===== src/rtl/ysyx_22041207_ifu_axi_rd.sv =====
// ----------------------------------------------------------------------------
// ysyx_22041207_ifu_axi_rd
//   Instruction-fetch read port: turns one fetch request at a time into a
//   single-beat AXI4 read (AR then R) and holds the result until the fetch
//   side consumes it.
//
// Parameters
//   AXI_ID          constant ARID; R beats carrying another RID are dropped
//
// Ports
//   clk, rst        clock and synchronous active-high reset
//   rx_r_*          fetch request (valid/ready, 64-bit address, byte mask)
//   rx_data_*       fetch response (64-bit data, valid/ready), rx_resp_o code
//   ar*             AXI4 read-address channel (master side)
//   r*              AXI4 read-data channel (master side)
//
// Configuration
//   YSYX_22041207_IFU_ALIGN_CHECK_EN  when defined, a request whose address is
//   not aligned to its access size skips the bus and returns resp 2'b10.
// ----------------------------------------------------------------------------
module ysyx_22041207_ifu_axi_rd #(
    parameter logic [3:0] AXI_ID = 4'd0
) (
    input  logic        clk,
    input  logic        rst,
    // fetch request
    input  logic        rx_r_valid_i,
    output logic        rx_r_ready_o,
    input  logic [63:0] rx_r_addr_i,
    input  logic [7:0]  rx_r_size_i,
    // fetch response
    output logic [63:0] rx_data_read_o,
    output logic        rx_data_valid,
    input  logic        rx_data_ready,
    output logic [1:0]  rx_resp_o,
    // AXI4 AR
    output logic [63:0] araddr,
    output logic        arvalid,
    input  logic        arready,
    output logic [3:0]  arid,
    output logic [7:0]  arlen,
    output logic [2:0]  arsize,
    output logic [1:0]  arburst,
    // AXI4 R
    input  logic [63:0] rdata,
    input  logic [1:0]  rresp,
    input  logic        rlast,
    input  logic [3:0]  rid,
    input  logic        rvalid,
    output logic        rready
);

    typedef enum logic [1:0] {
        S_IDLE,
        S_AR,
        S_R,
        S_HOLD
    } state_e;

    state_e      state_q;
    logic        req_ready_q;
    logic        arvalid_q;
    logic        rready_q;
    logic        data_valid_q;
    logic [63:0] araddr_q;
    logic [2:0]  arsize_q;
    logic [63:0] data_q;
    logic [1:0]  resp_q;

    logic [2:0]  arsize_d;

    // Single-beat bursts only: the last flag carries no information here.
    logic        unused_rlast;
    assign unused_rlast = rlast;

    // Byte-lane mask to AXI size; unrecognised masks fall back to 8 bytes.
    always_comb begin
        arsize_d = 3'd3;
        case (rx_r_size_i)
            8'h01:   arsize_d = 3'd0;
            8'h03:   arsize_d = 3'd1;
            8'h0F:   arsize_d = 3'd2;
            8'hFF:   arsize_d = 3'd3;
            default: arsize_d = 3'd3;
        endcase
    end

`ifdef YSYX_22041207_IFU_ALIGN_CHECK_EN
    logic misaligned_d;
    always_comb begin
        misaligned_d = 1'b0;
        case (arsize_d)
            3'd1:    misaligned_d = rx_r_addr_i[0];
            3'd2:    misaligned_d = |rx_r_addr_i[1:0];
            3'd3:    misaligned_d = |rx_r_addr_i[2:0];
            default: misaligned_d = 1'b0;
        endcase
    end
`endif

    always_ff @(posedge clk) begin
        if (rst) begin
            state_q      <= S_IDLE;
            req_ready_q  <= 1'b1;
            arvalid_q    <= 1'b0;
            rready_q     <= 1'b0;
            data_valid_q <= 1'b0;
            araddr_q     <= '0;
            arsize_q     <= '0;
            data_q       <= '0;
            resp_q       <= '0;
        end else begin
            case (state_q)
                S_IDLE: begin
                    if (rx_r_valid_i && req_ready_q) begin
                        araddr_q    <= rx_r_addr_i;
                        arsize_q    <= arsize_d;
                        req_ready_q <= 1'b0;
`ifdef YSYX_22041207_IFU_ALIGN_CHECK_EN
                        if (misaligned_d) begin
                            state_q      <= S_HOLD;
                            data_q       <= '0;
                            resp_q       <= 2'b10;
                            data_valid_q <= 1'b1;
                        end else begin
                            state_q   <= S_AR;
                            arvalid_q <= 1'b1;
                        end
`else
                        state_q   <= S_AR;
                        arvalid_q <= 1'b1;
`endif
                    end
                end
                S_AR: begin
                    if (arready) begin
                        arvalid_q <= 1'b0;
                        rready_q  <= 1'b1;
                        state_q   <= S_R;
                    end
                end
                S_R: begin
                    // rready is high throughout R, so any rvalid is a transfer;
                    // foreign-ID beats are consumed but not captured.
                    if (rvalid && (rid == AXI_ID)) begin
                        rready_q     <= 1'b0;
                        data_valid_q <= 1'b1;
                        resp_q       <= rresp;
                        data_q       <= (rresp != 2'b00) ? '0 : rdata;
                        state_q      <= S_HOLD;
                    end
                end
                S_HOLD: begin
                    if (rx_data_ready) begin
                        data_valid_q <= 1'b0;
                        req_ready_q  <= 1'b1;
                        state_q      <= S_IDLE;
                    end
                end
                default: begin
                    state_q      <= S_IDLE;
                    req_ready_q  <= 1'b1;
                    arvalid_q    <= 1'b0;
                    rready_q     <= 1'b0;
                    data_valid_q <= 1'b0;
                end
            endcase
        end
    end

    assign rx_r_ready_o   = req_ready_q;
    assign rx_data_read_o = data_q;
    assign rx_data_valid  = data_valid_q;
    assign rx_resp_o      = resp_q;
    assign araddr         = araddr_q;
    assign arvalid        = arvalid_q;
    assign arid           = AXI_ID;
    assign arlen          = '0;
    assign arsize         = arsize_q;
    assign arburst        = 2'b01;
    assign rready         = rready_q;

endmodule


===== config.mk =====
export PLATFORM = asap7
export DESIGN_NAME = ysyx_22041207_ifu_axi_rd
export DESIGN_NICKNAME = d
export VERILOG_FILES = /design/src/rtl/ysyx_22041207_ifu_axi_rd.sv
export SDC_FILE = /design/constraint.sdc
export NUM_CORES = 1
export LEC_CHECK = 0
export ABC_AREA = 0
export BUFFER_PORTS_ARGS = -buffer_cell BUFx2_ASAP7_75t_R
export CAP_MARGIN = 20
export CORE_ASPECT_RATIO = 0.9
export CORE_MARGIN = 1.5
export CORE_UTILIZATION = 50
export CORNER = WC
export CTS_BUF_LIST = BUFx16f_ASAP7_75t_R
export DETAILED_ROUTE_END_ITERATION = 10
export GPL_TIMING_DRIVEN = 0
export MAX_ROUTING_LAYER = M5
export PLACE_DENSITY = 0.89
export RECOVER_POWER = 100
export REMOVE_ABC_BUFFERS = 1
export SYNTH_ARGS = -nofsm -noshare
export SYNTH_HDL_FRONTEND = slang
export SYNTH_SLANG_ARGS = --single-unit

===== constraint.sdc =====
# times in ps, capacitances in fF
create_clock -name clk -period 1000 [get_ports clk]
set_input_delay 150 -clock clk [delete_from_list [all_inputs] [get_ports clk]]
set_output_delay 150 -clock clk [all_outputs]
set_load 2 [all_outputs]

==> tab_implementation.tex, run 1 <==
\begin{tabular}{lr}
\hline
Metric & Value \\
\hline
\multicolumn{2}{l}{\textbf{STA}} \\
\quad Period utilisation layout & 0.754 \\
\quad Setup-failing EPs final & 0 \\
\quad Number of hold violations in the final report & 0 \\
\quad Achievable frequency & 1330 MHz \\
\quad Worst slew margin relative to its limit & 0.0678 \\
\quad Transition time at the pin with the least slew margin & 298 ps \\
\quad Final count of pins violating max slew & 0 \\
\quad Fin crit period & 754 ps \\
\quad Hold slack final & 101 ps \\
\quad Setup repair after global routing missed its margin & false \\
\quad Worst clock skew on the final layout & 9.73 ps \\
\multicolumn{2}{l}{\textbf{Placement}} \\
\quad Buffers added on ports & 283 \\
\quad Final Wtd Congestion & 0.622 \\
\quad Placed insts & 1067 \\
\quad DP Wirelength & 1.82 mm \\
\multicolumn{2}{l}{\textbf{Synth}} \\
\quad Mean post-synth cell area & 0.118 µm² \\
\quad Synth Register Bits & 138 \\
\quad Netlist Area Pre-Place & 91.4 µm² \\
\quad Post-synthesis sequential area ratio & 0.440 \\
\quad Mapped Cells & 775 \\
\quad Yosys warns & 1 \\
\quad Synth unique cells & 23 \\
\multicolumn{2}{l}{\textbf{Hold path}} \\
\quad Hold wc startpoint & arsize[1] \\
\quad Worst min path class & flop to flop \\
\multicolumn{2}{l}{\textbf{Power and ir drop}} \\
\quad Fraction of power spent switching nets & 0.236 \\
\quad Combinational share of power & 0.146 \\
\quad NetSw & 89.9 µW \\
\quad Share of power burned in the clock network & 0.467 \\
\quad Leak pwr & 1660 nW \\
\quad Power density over cell area & 3270 nW/µm² \\
\quad Cell-internal power & 290 µW \\
\quad VDD IR max & 1600 µV \\
\quad Seq pwr share & 0.387 \\
\multicolumn{2}{l}{\textbf{Drt}} \\
\quad DRT antenna net count & 0 \\
\quad Via count of the routed design & 6933 \\
\quad Detailed Route Iter0 Violations & 164 \\
\quad Average wire per cell in the routed design & 2.07 µm \\
\quad Total length of routed wires & 2.27 mm \\
\quad DR vias/cell & 6.31 \\
\quad First-pass DRT Iterations & 4 \\
\quad Post-route DRC violation count & 0 \\
\multicolumn{2}{l}{\textbf{Floorplanning}} \\
\quad Placeable core region & 180 µm² \\
\quad Number of core rows & 47 \\
\quad I/O pin count & 300 \\
\quad Floorplan die height & 15.8 µm \\
\quad Die area & 273 µm² \\
\quad Initial core utilization & 0.507 \\
\quad Horiz. Die Dim & 17.3 µm \\
\multicolumn{2}{l}{\textbf{Final layout}} \\
\quad Area grow syn2layout & 27.7\% \\
\quad Fill cell instance count of the final layout & 867 \\
\quad Proportion of layout cells with a drive suffix above 1 & 0.421 \\
\quad Most common cell after layout, fill and taps aside & BUFx2 \\
\quad Number of nets in the finished design & 1141 \\
\quad Antenna Diode Count & 0 \\
\quad Leading cell types in the layout, fill and taps excluded & BUFx2 (288), INVx1 (144), DFFHQNx1 (138) \\
\quad Cell Count, Final, Fillers Out & 1098 \\
\multicolumn{2}{l}{\textbf{CTS}} \\
\quad CTS hold repair buffers & 0 \\
\quad \# H-tree levels & 4 \\
\quad Clk sink count & 138 \\
\quad CTS clk-pin slew, worst paths & 16 ps \\
\quad Postcts setup bufs & 0 \\
\quad Worst skew pair latency & 83 ps \\
\quad Clock buffers created by TritonCTS & 17 \\
\quad Post-cts resize count & 0 \\
\quad Buffers from clock root to sink, at most & 2 \\
\quad Clock Root Buffer & BUFx16f \\
\quad TritonCTS clock tree & built \\
\multicolumn{2}{l}{\textbf{Setup path}} \\
\quad Crit path max-delay family & buffers and inverters \\
\quad Top fanout value on the critical path & 23 \\
\quad Number of buffer and inverter stages on the critical path & 7 \\
\quad Startpoint of the worst setup timing path & rst \\
\quad Critical Path Sink Type & flop \\
\quad Startpoint class of the critical path & primary input \\
\quad Maximum cell stage delay along the critical path & 129 ps \\
\quad Data required time at the worst endpoint & 1069 ps \\
\quad Worst path cell trace & BUFx2 > BUFx2 > NOR3x1 > BUFx2 > BUFx2 > BUFx2 > BUFx6f > BUFx6f > AND3x1 > AO21x1 \\
\quad Most used cell along the critical path & BUFx2 \\
\quad Critical Path AT & 823 ps \\
\quad Startpoint-to-endpoint class of the critical path & primary input to flop \\
\quad Worst reg2reg path startpoint & state\_q[1] \\
\quad Crit path max-delay cell type & BUFx2 \\
\multicolumn{2}{l}{\textbf{Status}} \\
\quad Result of the run & finished clean \\
\multicolumn{2}{l}{\textbf{Global routing}} \\
\quad Global route total overflow & 0 \\
\quad Vias in the first global route & 6606 \\
\quad Tot GR Track Use & 0.130 \\
\quad Maximum number of pins on one net before global-route repair & 45 \\
\quad First-pass GRT wire length & 3.47 mm \\
\multicolumn{2}{l}{\textbf{Flow run}} \\
\quad Count of max-cap constraint violations & 0 \\
\hline
\end{tabular}
## cell usage after synthesis, drive strengths merged
| master | n | area (µm²) |
|---|---|---|
| NOR3 | 1 | 0.160 |
| TIEHI | 1 | 0.0437 |
| NAND2 | 70 | 6.12 |
| AO21 | 68 | 5.95 |
| AND5 | 1 | 0.117 |
| TIELO | 1 | 0.0437 |
| AND2 | 4 | 0.350 |
| AOI211 | 1 | 0.175 |
| AND3 | 67 | 5.86 |
| OA21 | 4 | 0.408 |
| INV | 144 | 6.30 |
| DFFHQN | 138 | 40.2 |
| AO22 | 1 | 0.131 |
| NOR2 | 67 | 5.86 |
| OR3 | 3 | 0.262 |
| OR4 | 4 | 0.408 |
| OR5 | 1 | 0.117 |
| BUF | 132 | 11.1 |
| OA211 | 67 | 7.81 |
## worst paths after layout
check,end,slack [ps],cells past startpoint
max,rx_data_read_o[25],246,10
min reg2reg,arsize[1],101,2
min,arsize[1],101,2
max reg2reg,araddr[55],442,10
## metal layers
layer	global-route usage	wire length (µm)	up-vias
M7	-	0	-
M3	0.171	890	573
M5	0.0336	134	0
M4	0.0740	405	126
M2	0.217	842	3463
M1	-	-	2771
M6	-	0	0
## cell families (layout without fill, tap and decap cells)
group | Yosys count | count (layout) | synth area share
compound gates | 141 | 141 | 0.158
buf+inv | 276 | 492 | 0.190
flops | 138 | 138 | 0.440
other cells | 2 | 15 | 0.000957
simple gates | 218 | 218 | 0.211
## registers in the layout, summed over array words and instances, names as in the netlist
register	cells
rx_resp_o	2
rready	1
rx_data_valid	1
arvalid	1
rx_r_ready_o	1
rx_data_read_o	64
arsize	2
state_q	2
araddr	64
## worst min-delay path: stages, from the launching register on
cell and delay, ps:
DFFHQNx1 79, NAND2x1 17, AND3x1 24
## metrics by stage
step	util	setup WS, ps	power [mW]	setup TNS (ps)	cell area [µm²]
3_3_place_gp	0.579	-197	0.212	-12757	104
6_report	0.648	246	0.381	0	117
3_5_place_dp	0.609	372	0.207	0	110
4_1_cts	0.652	445	0.383	0	118
5_1_grt	0.648	230	0.390	0	117
2_1_floorplan	-	-23.1	0.188	-837	80.9
## power groups by stage
stage               Clock [mW]  Combinational [mW]  Sequential [mW]
floorplan                    0              0.0382            0.150
global placement             0              0.0611            0.150
detailed placement           0              0.0564            0.151
CTS                      0.179              0.0566            0.147
global route             0.184              0.0585            0.148
finish                   0.178              0.0556            0.147
## layout make-up
class | count | area, µm² | area share
inverters | 144 | 6.30 | 0.0540
tie cells | 15 | 0.656 | 0.00562
repair buffers | 317 | 25.4 | 0.218
clock buffers | 22 | 7.06 | 0.0605
well taps | 94 | 2.74 | 0.0235
multi-input cells | 359 | 33.7 | 0.289
flip-flops and latches | 138 | 40.2 | 0.345
clock inverters | 9 | 0.598 | 0.00512
Note: power is estimated with default switching activity, not from simulation.
==> inputs of run 2 (changes only) <==
--- a/config.mk
+++ b/config.mk
@@ -10,13 +10,13 @@
 export CAP_MARGIN = 20
 export CORE_ASPECT_RATIO = 0.9
 export CORE_MARGIN = 1.5
-export CORE_UTILIZATION = 50
+export CORE_UTILIZATION = 45
 export CORNER = WC
 export CTS_BUF_LIST = BUFx16f_ASAP7_75t_R
 export DETAILED_ROUTE_END_ITERATION = 10
 export GPL_TIMING_DRIVEN = 0
 export MAX_ROUTING_LAYER = M5
-export PLACE_DENSITY = 0.89
+export PLACE_DENSITY = 0.85
 export RECOVER_POWER = 100
 export REMOVE_ABC_BUFFERS = 1
 export SYNTH_ARGS = -nofsm -noshare
==> constraint.sdc (replaced) <==
# times in ps, capacitances in fF
create_clock -name clk -period 650 [get_ports clk]
set_input_delay 97.5 -clock clk [delete_from_list [all_inputs] [get_ports clk]]
set_output_delay 97.5 -clock clk [all_outputs]
set_load 2 [all_outputs]
==> run 2 against run 1 <==
Clock power rose by 37%. Combinational power rose by 54%. Clock skew fell by 4.1 ps. Non-clock buffer count did not move. Sequential cell count did not move. Via count fell by 0.95%. Cell count rose by 0.27%. Largest cell class unchanged. Largest power group unchanged.
==> tab_implementation.tex, run 2 (synthesized netlist as in run 1, its figures left out) <==
\begin{tabular}{lr}
\hline
Metric & Value \\
\hline
\multicolumn{2}{l}{\textbf{Floorplanning}} \\
\quad Placeable core region & 199 µm² (was 180 µm²) \\
\quad I/O pin count & 300 (unchanged) \\
\quad Floorplan die height & 16.5 µm (was 15.8 µm) \\
\quad Die area & 298 µm² (was 273 µm²) \\
\quad Number of core rows & 49 (was 47) \\
\quad Horiz. Die Dim & 18.0 µm (was 17.3 µm) \\
\quad Initial core utilization & 0.460 (was 0.507) \\
\multicolumn{2}{l}{\textbf{Final layout}} \\
\quad Leading cell types in the layout, fill and taps excluded & BUFx2 (286), INVx1 (144), DFFHQNx1 (138) (was BUFx2 (288), INVx1 (144), DFFHQNx1 (138)) \\
\quad Most common cell after layout, fill and taps aside & BUFx2 (unchanged) \\
\quad Flip-flop and latch area & 40.2 µm² (unchanged) \\
\quad Multi-input gate area in the final layout & 33.7 µm² (unchanged) \\
\quad Proportion of layout cells with a drive suffix above 1 & 0.421 (about the same) \\
\quad Fill cell instance count of the final layout & 943 (was 867) \\
\quad Antenna Diode Count & 0 (unchanged) \\
\quad Area grow syn2layout & 27.0\% (was 27.7\%) \\
\quad Number of nets in the finished design & 1141 (unchanged) \\
\multicolumn{2}{l}{\textbf{STA}} \\
\quad Setup repair after global routing missed its margin & false (unchanged) \\
\quad Final count of pins violating max slew & 0 (unchanged) \\
\quad Transition time at the pin with the least slew margin & 283 ps (was 298 ps) \\
\quad Setup-failing EPs final & 0 (unchanged) \\
\quad Achievable frequency & 1590 MHz \\
\quad Number of hold violations in the final report & 0 (unchanged) \\
\quad Worst slew margin relative to its limit & 0.117 (was 0.0678) \\
\quad Worst clock skew on the final layout & 5.59 ps (was 9.73 ps) \\
\quad Hold slack final & 64.8 ps (was 101 ps) \\
\quad Period utilisation layout & 0.968 \\
\quad Fin crit period & 629 ps \\
\multicolumn{2}{l}{\textbf{Placement}} \\
\quad Buffers added on ports & 283 (unchanged) \\
\quad DP Wirelength & 1.78 mm (was 1.82 mm) \\
\quad Final Wtd Congestion & 0.608 (was 0.622) \\
\multicolumn{2}{l}{\textbf{CTS}} \\
\quad Clock buffers created by TritonCTS & 17 (unchanged) \\
\quad Post-cts resize count & 0 (unchanged) \\
\quad Buffers from clock root to sink, at most & 2 (unchanged) \\
\quad CTS clk-pin slew, worst paths & 18 ps (was 16 ps) \\
\quad Postcts setup bufs & 0 (unchanged) \\
\quad Clock Root Buffer & BUFx16f (unchanged) \\
\quad TritonCTS clock tree & built (unchanged) \\
\quad Clk sink count & 138 (unchanged) \\
\quad Worst skew pair latency & 80 ps (was 83 ps) \\
\quad CTS hold repair buffers & 0 (unchanged) \\
\quad \# H-tree levels & 4 (unchanged) \\
\multicolumn{2}{l}{\textbf{Power and ir drop}} \\
\quad Total chip power & 555 µW (was 381 µW) \\
\quad Leak pwr & 1640 nW (was 1660 nW) \\
\quad Power density over cell area & 4780 nW/µm² (was 3270 nW/µm²) \\
\quad VDD IR max & 2430 µV (was 1600 µV) \\
\multicolumn{2}{l}{\textbf{Setup path}} \\
\quad Critical Path AT & 696 ps (was 823 ps) \\
\quad Critical Path Sink Type & flop (unchanged) \\
\quad Data required time at the worst endpoint & 717 ps (was 1069 ps) \\
\quad Startpoint class of the critical path & primary input (unchanged) \\
\quad Top fanout value on the critical path & 27 (was 23) \\
\quad Startpoint-to-endpoint class of the critical path & primary input to flop (unchanged) \\
\multicolumn{2}{l}{\textbf{Drt}} \\
\quad Total length of routed wires & 2.24 mm (was 2.27 mm) \\
\quad First-pass DRT Iterations & 4 (unchanged) \\
\quad Post-route DRC violation count & 0 (unchanged) \\
\quad DRT antenna net count & 0 (unchanged) \\
\quad Average wire per cell in the routed design & 2.04 µm (was 2.07 µm) \\
\quad Detailed Route Iter0 Violations & 126 (was 164) \\
\quad DR vias/cell & 6.24 (was 6.31) \\
\quad Via count of the routed design & 6867 (was 6933) \\
\multicolumn{2}{l}{\textbf{Global routing}} \\
\quad Maximum number of pins on one net before global-route repair & 48 (was 45) \\
\quad First-pass GRT wire length & 3.39 mm (was 3.47 mm) \\
\quad Global route total overflow & 0 (unchanged) \\
\quad Tot GR Track Use & 0.117 (was 0.130) \\
\quad Vias in the first global route & 6576 (was 6606) \\
\multicolumn{2}{l}{\textbf{Hold path}} \\
\quad Worst min path class & primary input to flop (was flop to flop) \\
\multicolumn{2}{l}{\textbf{Status}} \\
\quad Result of the run & finished clean (unchanged) \\
\multicolumn{2}{l}{\textbf{Flow run}} \\
\quad Count of max-cap constraint violations & 0 (unchanged) \\
\hline
\end{tabular}
-- run 2: cell count changes in the layout (fill, tap and decap cells not counted), sizes merged --
cell,previous run,this run
INV,153,156
BUF,339,335
-- run 2: power by group --
group | switching (mW) | internal (mW) | total [mW]
Combinational | 0.0401 | 0.0445 | 0.0857
Sequential | 0.00795 | 0.218 | 0.226
Clock | 0.0895 | 0.153 | 0.243
Total | 0.137 | 0.416 | 0.555
-- run 2: path summary, 6_finish.rpt --
check        startpoint                 end  slack, ps  cells past startpoint
min reg2reg   arsize[1]           arsize[1]        100                      2
max                 rst  rx_data_read_o[38]         21                      9
max reg2reg  state_q[0]           araddr[4]         31                     13
min           rdata[16]  rx_data_read_o[16]         65                      3
-- run 2: through the flow --
step | cells | worst slack [ps] | TNS (ps) | util | instance area, µm²
6_report | 1101 | 20.7 | 0 | 0.585 | 116
2_1_floorplan | 656 | -346 | -22502 | - | 80.9
3_5_place_dp | 1070 | 24.8 | 0 | 0.553 | 110
4_1_cts | 1100 | 24.5 | 0 | 0.587 | 117
3_3_place_gp | 1037 | -512 | -54486 | 0.526 | 104
5_1_grt | 1101 | 1.79 | 0 | 0.585 | 116
-- run 2: routing by layer --
metal  vias to the layer above  wire length (µm)  GRT usage
M4                         126               453     0.0841
M1                        2770                 -          -
M7                           -                 0          -
M2                        3437               782      0.182
M6                           0                 0          -
M5                           0               137     0.0325
M3                         534               868      0.150
-- run 2: worst max-delay path: stages --
cell	delay, ps
BUFx2	72
BUFx2	149
BUFx16f	81
NOR3x1	77
BUFx6f	57
BUFx6f	34
BUFx4f	39
AND3x1	32
AO21x1	33
-- run 2: final cells by class --
cell class / count / area share
Sequential cell: 138 / 0.347
Clock buffer: 18 / 0.0497
Multi-Input combinational cell: 359 / 0.291
Tap cell: 98 / 0.0246
Tie cell: 15 / 0.00565
Timing Repair Buffer: 317 / 0.221
Inverter: 144 / 0.0542
Clock inverter: 12 / 0.00791
==> inputs of run 3 (changes only) <==
--- a/config.mk
+++ b/config.mk
@@ -6,7 +6,7 @@
 export NUM_CORES = 1
 export LEC_CHECK = 0
 export ABC_AREA = 0
-export BUFFER_PORTS_ARGS = -buffer_cell BUFx2_ASAP7_75t_R
+export BUFFER_PORTS_ARGS = -buffer_cell BUFx3_ASAP7_75t_R
 export CAP_MARGIN = 20
 export CORE_ASPECT_RATIO = 0.9
 export CORE_MARGIN = 1.5
==> run 3 against run 2 <==
Sequential share of layout area shrank 0.72 points. Total power grew 3.7%. Clock power grew 7%. Cell count grew 0.54%. Clock skew grew 0.80 ps. Register-to-register slack lost 6 ps.
==> tab_implementation.tex, run 3 (synthesized netlist as in run 1, its figures left out) <==
\begin{tabular}{lr}
\hline
Metric & Value \\
\hline
\multicolumn{2}{l}{\textbf{Drt}} \\
\quad Via count of the routed design & 6973 (was 6867) \\
\quad Detailed Route Iter0 Violations & 145 (was 126) \\
\quad Total length of routed wires & 2.32 mm (was 2.24 mm) \\
\quad First-pass DRT Iterations & 4 (unchanged) \\
\quad Post-route DRC violation count & 0 (unchanged) \\
\quad DRT antenna net count & 0 (unchanged) \\
\quad Average wire per cell in the routed design & 2.09 µm (was 2.04 µm) \\
\quad DR vias/cell & 6.30 (was 6.24) \\
\multicolumn{2}{l}{\textbf{Final layout}} \\
\quad Summed area of non-filler cells in the final layout & 119 µm² (was 116 µm²) \\
\quad Proportion of layout cells with a drive suffix above 1 & 0.421 (about the same) \\
\quad Fill cell instance count of the final layout & 1046 (was 943) \\
\quad Leading cell types in the layout, fill and taps excluded & BUFx2 (150), INVx1 (148), BUFx3 (147) (was BUFx2 (286), INVx1 (144), DFFHQNx1 (138)) \\
\quad Most common cell after layout, fill and taps aside & BUFx2 (unchanged) \\
\quad Antenna Diode Count & 0 (unchanged) \\
\quad Area grow syn2layout & 29.7\% (was 27.0\%) \\
\quad Cell Count, Final, Fillers Out & 1107 (was 1101) \\
\quad Flip-flop and latch area & 40.2 µm² (unchanged) \\
\quad Multi-input gate area in the final layout & 33.8 µm² (was 33.7 µm²) \\
\quad Number of nets in the finished design & 1145 (was 1141) \\
\multicolumn{2}{l}{\textbf{Placement}} \\
\quad Final Wtd Congestion & 0.600 (was 0.608) \\
\quad Place WS & -51.7 ps (was 24.8 ps) \\
\quad Buffers added on ports & 283 (unchanged) \\
\quad DP Wirelength & 1.84 mm (was 1.78 mm) \\
\quad Post-Place Cell Area & 114 µm² (was 110 µm²) \\
\quad Placed insts & 1072 (was 1070) \\
\multicolumn{2}{l}{\textbf{STA}} \\
\quad Setup TNS after final layout & 0 ps (unchanged) \\
\quad Worst clock skew on the final layout & 6.39 ps (was 5.59 ps) \\
\quad Worst slew margin relative to its limit & 0.249 (was 0.117) \\
\quad Setup-failing EPs final & 0 (unchanged) \\
\quad Final count of pins violating max slew & 0 (unchanged) \\
\quad Transition time at the pin with the least slew margin & 240 ps (was 283 ps) \\
\quad Slack of the critical path & 25.5 ps (was 20.7 ps) \\
\quad Period utilisation layout & 0.961 (was 0.968) \\
\quad Achievable frequency & 1600 MHz (was 1590 MHz) \\
\quad Fin crit period & 624 ps (was 629 ps) \\
\quad Number of hold violations in the final report & 0 (unchanged) \\
\quad Setup repair after global routing missed its margin & false (unchanged) \\
\multicolumn{2}{l}{\textbf{CTS}} \\
\quad Clock buffers created by TritonCTS & 17 (unchanged) \\
\quad Buffers from clock root to sink, at most & 2 (unchanged) \\
\quad CTS hold repair buffers & 0 (unchanged) \\
\quad TritonCTS clock tree & built (unchanged) \\
\quad CTS clk-pin slew, worst paths & 19 ps (was 18 ps) \\
\quad \# H-tree levels & 4 (unchanged) \\
\quad Worst skew pair latency & 81 ps (was 80 ps) \\
\quad Clk sink count & 138 (unchanged) \\
\quad Clock Root Buffer & BUFx16f (unchanged) \\
\multicolumn{2}{l}{\textbf{Hold path}} \\
\quad Hold wc startpoint & rx\_r\_addr\_i[45] (was rdata[16]) \\
\quad Worst min path class & primary input to flop (unchanged) \\
\multicolumn{2}{l}{\textbf{Setup path}} \\
\quad Startpoint of the worst setup timing path & state\_q[0] (was rst) \\
\quad Data required time at the worst endpoint & 707 ps (was 717 ps) \\
\quad Maximum cell stage delay along the critical path & 92 ps (was 149 ps) \\
\quad Crit path max-delay cell type & DFFHQNx1 (was BUFx2) \\
\quad Most used cell along the critical path & BUFx6f \\
\quad Critical Path Sink Type & flop (unchanged) \\
\quad Startpoint class of the critical path & flop (was primary input) \\
\quad Number of buffer and inverter stages on the critical path & 10 (was 6) \\
\quad Worst reg2reg path startpoint & state\_q[0] (unchanged) \\
\quad Critical Path AT & 681 ps (was 696 ps) \\
\quad Top fanout value on the critical path & 20 (was 27) \\
\quad Worst path cell trace & INVx1 > OR4x2 > BUFx6f > BUFx6f > BUFx6f > BUFx6f > BUFx6f > BUFx12f > BUFx6f > BUFx6f > BUFx6f > NAND2x1 > OA211x2 (was BUFx2 > BUFx2 > BUFx16f > NOR3x1 > BUFx6f > BUFx6f > BUFx4f > AND3x1 > AO21x1) \\
\quad Startpoint-to-endpoint class of the critical path & flop to flop (was primary input to flop) \\
\quad Crit path max-delay family & buffers and inverters (unchanged) \\
\multicolumn{2}{l}{\textbf{Power and ir drop}} \\
\quad VDD IR max & 2420 µV (was 2430 µV) \\
\quad Leak pwr & 1710 nW (was 1640 nW) \\
\quad Total chip power & 576 µW (was 555 µW) \\
\quad Power density over cell area & 4860 nW/µm² (was 4780 nW/µm²) \\
\multicolumn{2}{l}{\textbf{Floorplanning}} \\
\quad Initial core utilization & 0.460 (unchanged) \\
\quad Horiz. Die Dim & 18.0 µm (unchanged) \\
\quad Die area & 298 µm² (unchanged) \\
\quad Number of core rows & 49 (unchanged) \\
\quad Placeable core region & 199 µm² (unchanged) \\
\quad I/O pin count & 300 (unchanged) \\
\quad Floorplan die height & 16.5 µm (unchanged) \\
\multicolumn{2}{l}{\textbf{Global routing}} \\
\quad Vias in the first global route & 6713 (was 6576) \\
\quad Tot GR Track Use & 0.121 (was 0.117) \\
\quad Global route total overflow & 0 (unchanged) \\
\quad First-pass GRT wire length & 3.51 mm (was 3.39 mm) \\
\quad Maximum number of pins on one net before global-route repair & 34 (was 48) \\
\multicolumn{2}{l}{\textbf{Status}} \\
\quad Result of the run & finished clean (unchanged) \\
\multicolumn{2}{l}{\textbf{Flow run}} \\
\quad Count of max-cap constraint violations & 0 (unchanged) \\
\hline
\end{tabular}
## run 3: cell types whose count changed in the layout (fill, tap and decap cells not counted), sizes merged
cell	previous run	this run
BUF	335	341
## run 3: path summary, 6_finish.rpt
kind / slack [ps] / endpoint / cells after the start
worst max-delay path: 26 / araddr[19] / 13
worst min-delay path: 63 / araddr[45] / 2
worst max register to register: 26 / araddr[19] / 13
worst min register to register: 99 / arsize[1] / 2
## run 3: layout make-up
class | instances | area share
Inverter | 144 | 0.0531
Tie cell | 15 | 0.00553
Clock buffer | 20 | 0.0541
Multi-Input combinational cell | 359 | 0.285
Tap cell | 98 | 0.0241
Clock inverter | 12 | 0.00676
Sequential cell | 138 | 0.339
Timing Repair Buffer | 321 | 0.232
## run 3: stage by stage
stage | hold slack, ps | utilization
after global routing | 60.2 | 0.597
after CTS | 60.0 | 0.612
after global placement | 96.7 | 0.547
after detailed placement | 99.9 | 0.575
after floorplan | 90.5 | -
final | 63.4 | 0.597
## run 3: what timing repair did
action / 4_1_cts / 5_1_grt
pin swaps: 1 / 0
setup endpoints to repair: 8 / 4
resized for setup: 2 / 1
setup buffers: 2 / 2
## run 3: metal layers
metal,wire (µm),vias up,GRT usage
M1,-,2780,-
M2,833,3529,0.195
M3,912,538,0.159
M4,434,126,0.0746
M5,136,0,0.0337
M6,0,0,-
M7,0,-,-
## run 3: where the power goes
group          total [mW]  internal, mW  switching, mW
Sequential          0.226         0.218        0.00805
Combinational      0.0906        0.0488         0.0406
Clock               0.259         0.169         0.0901
Total               0.576         0.435          0.139
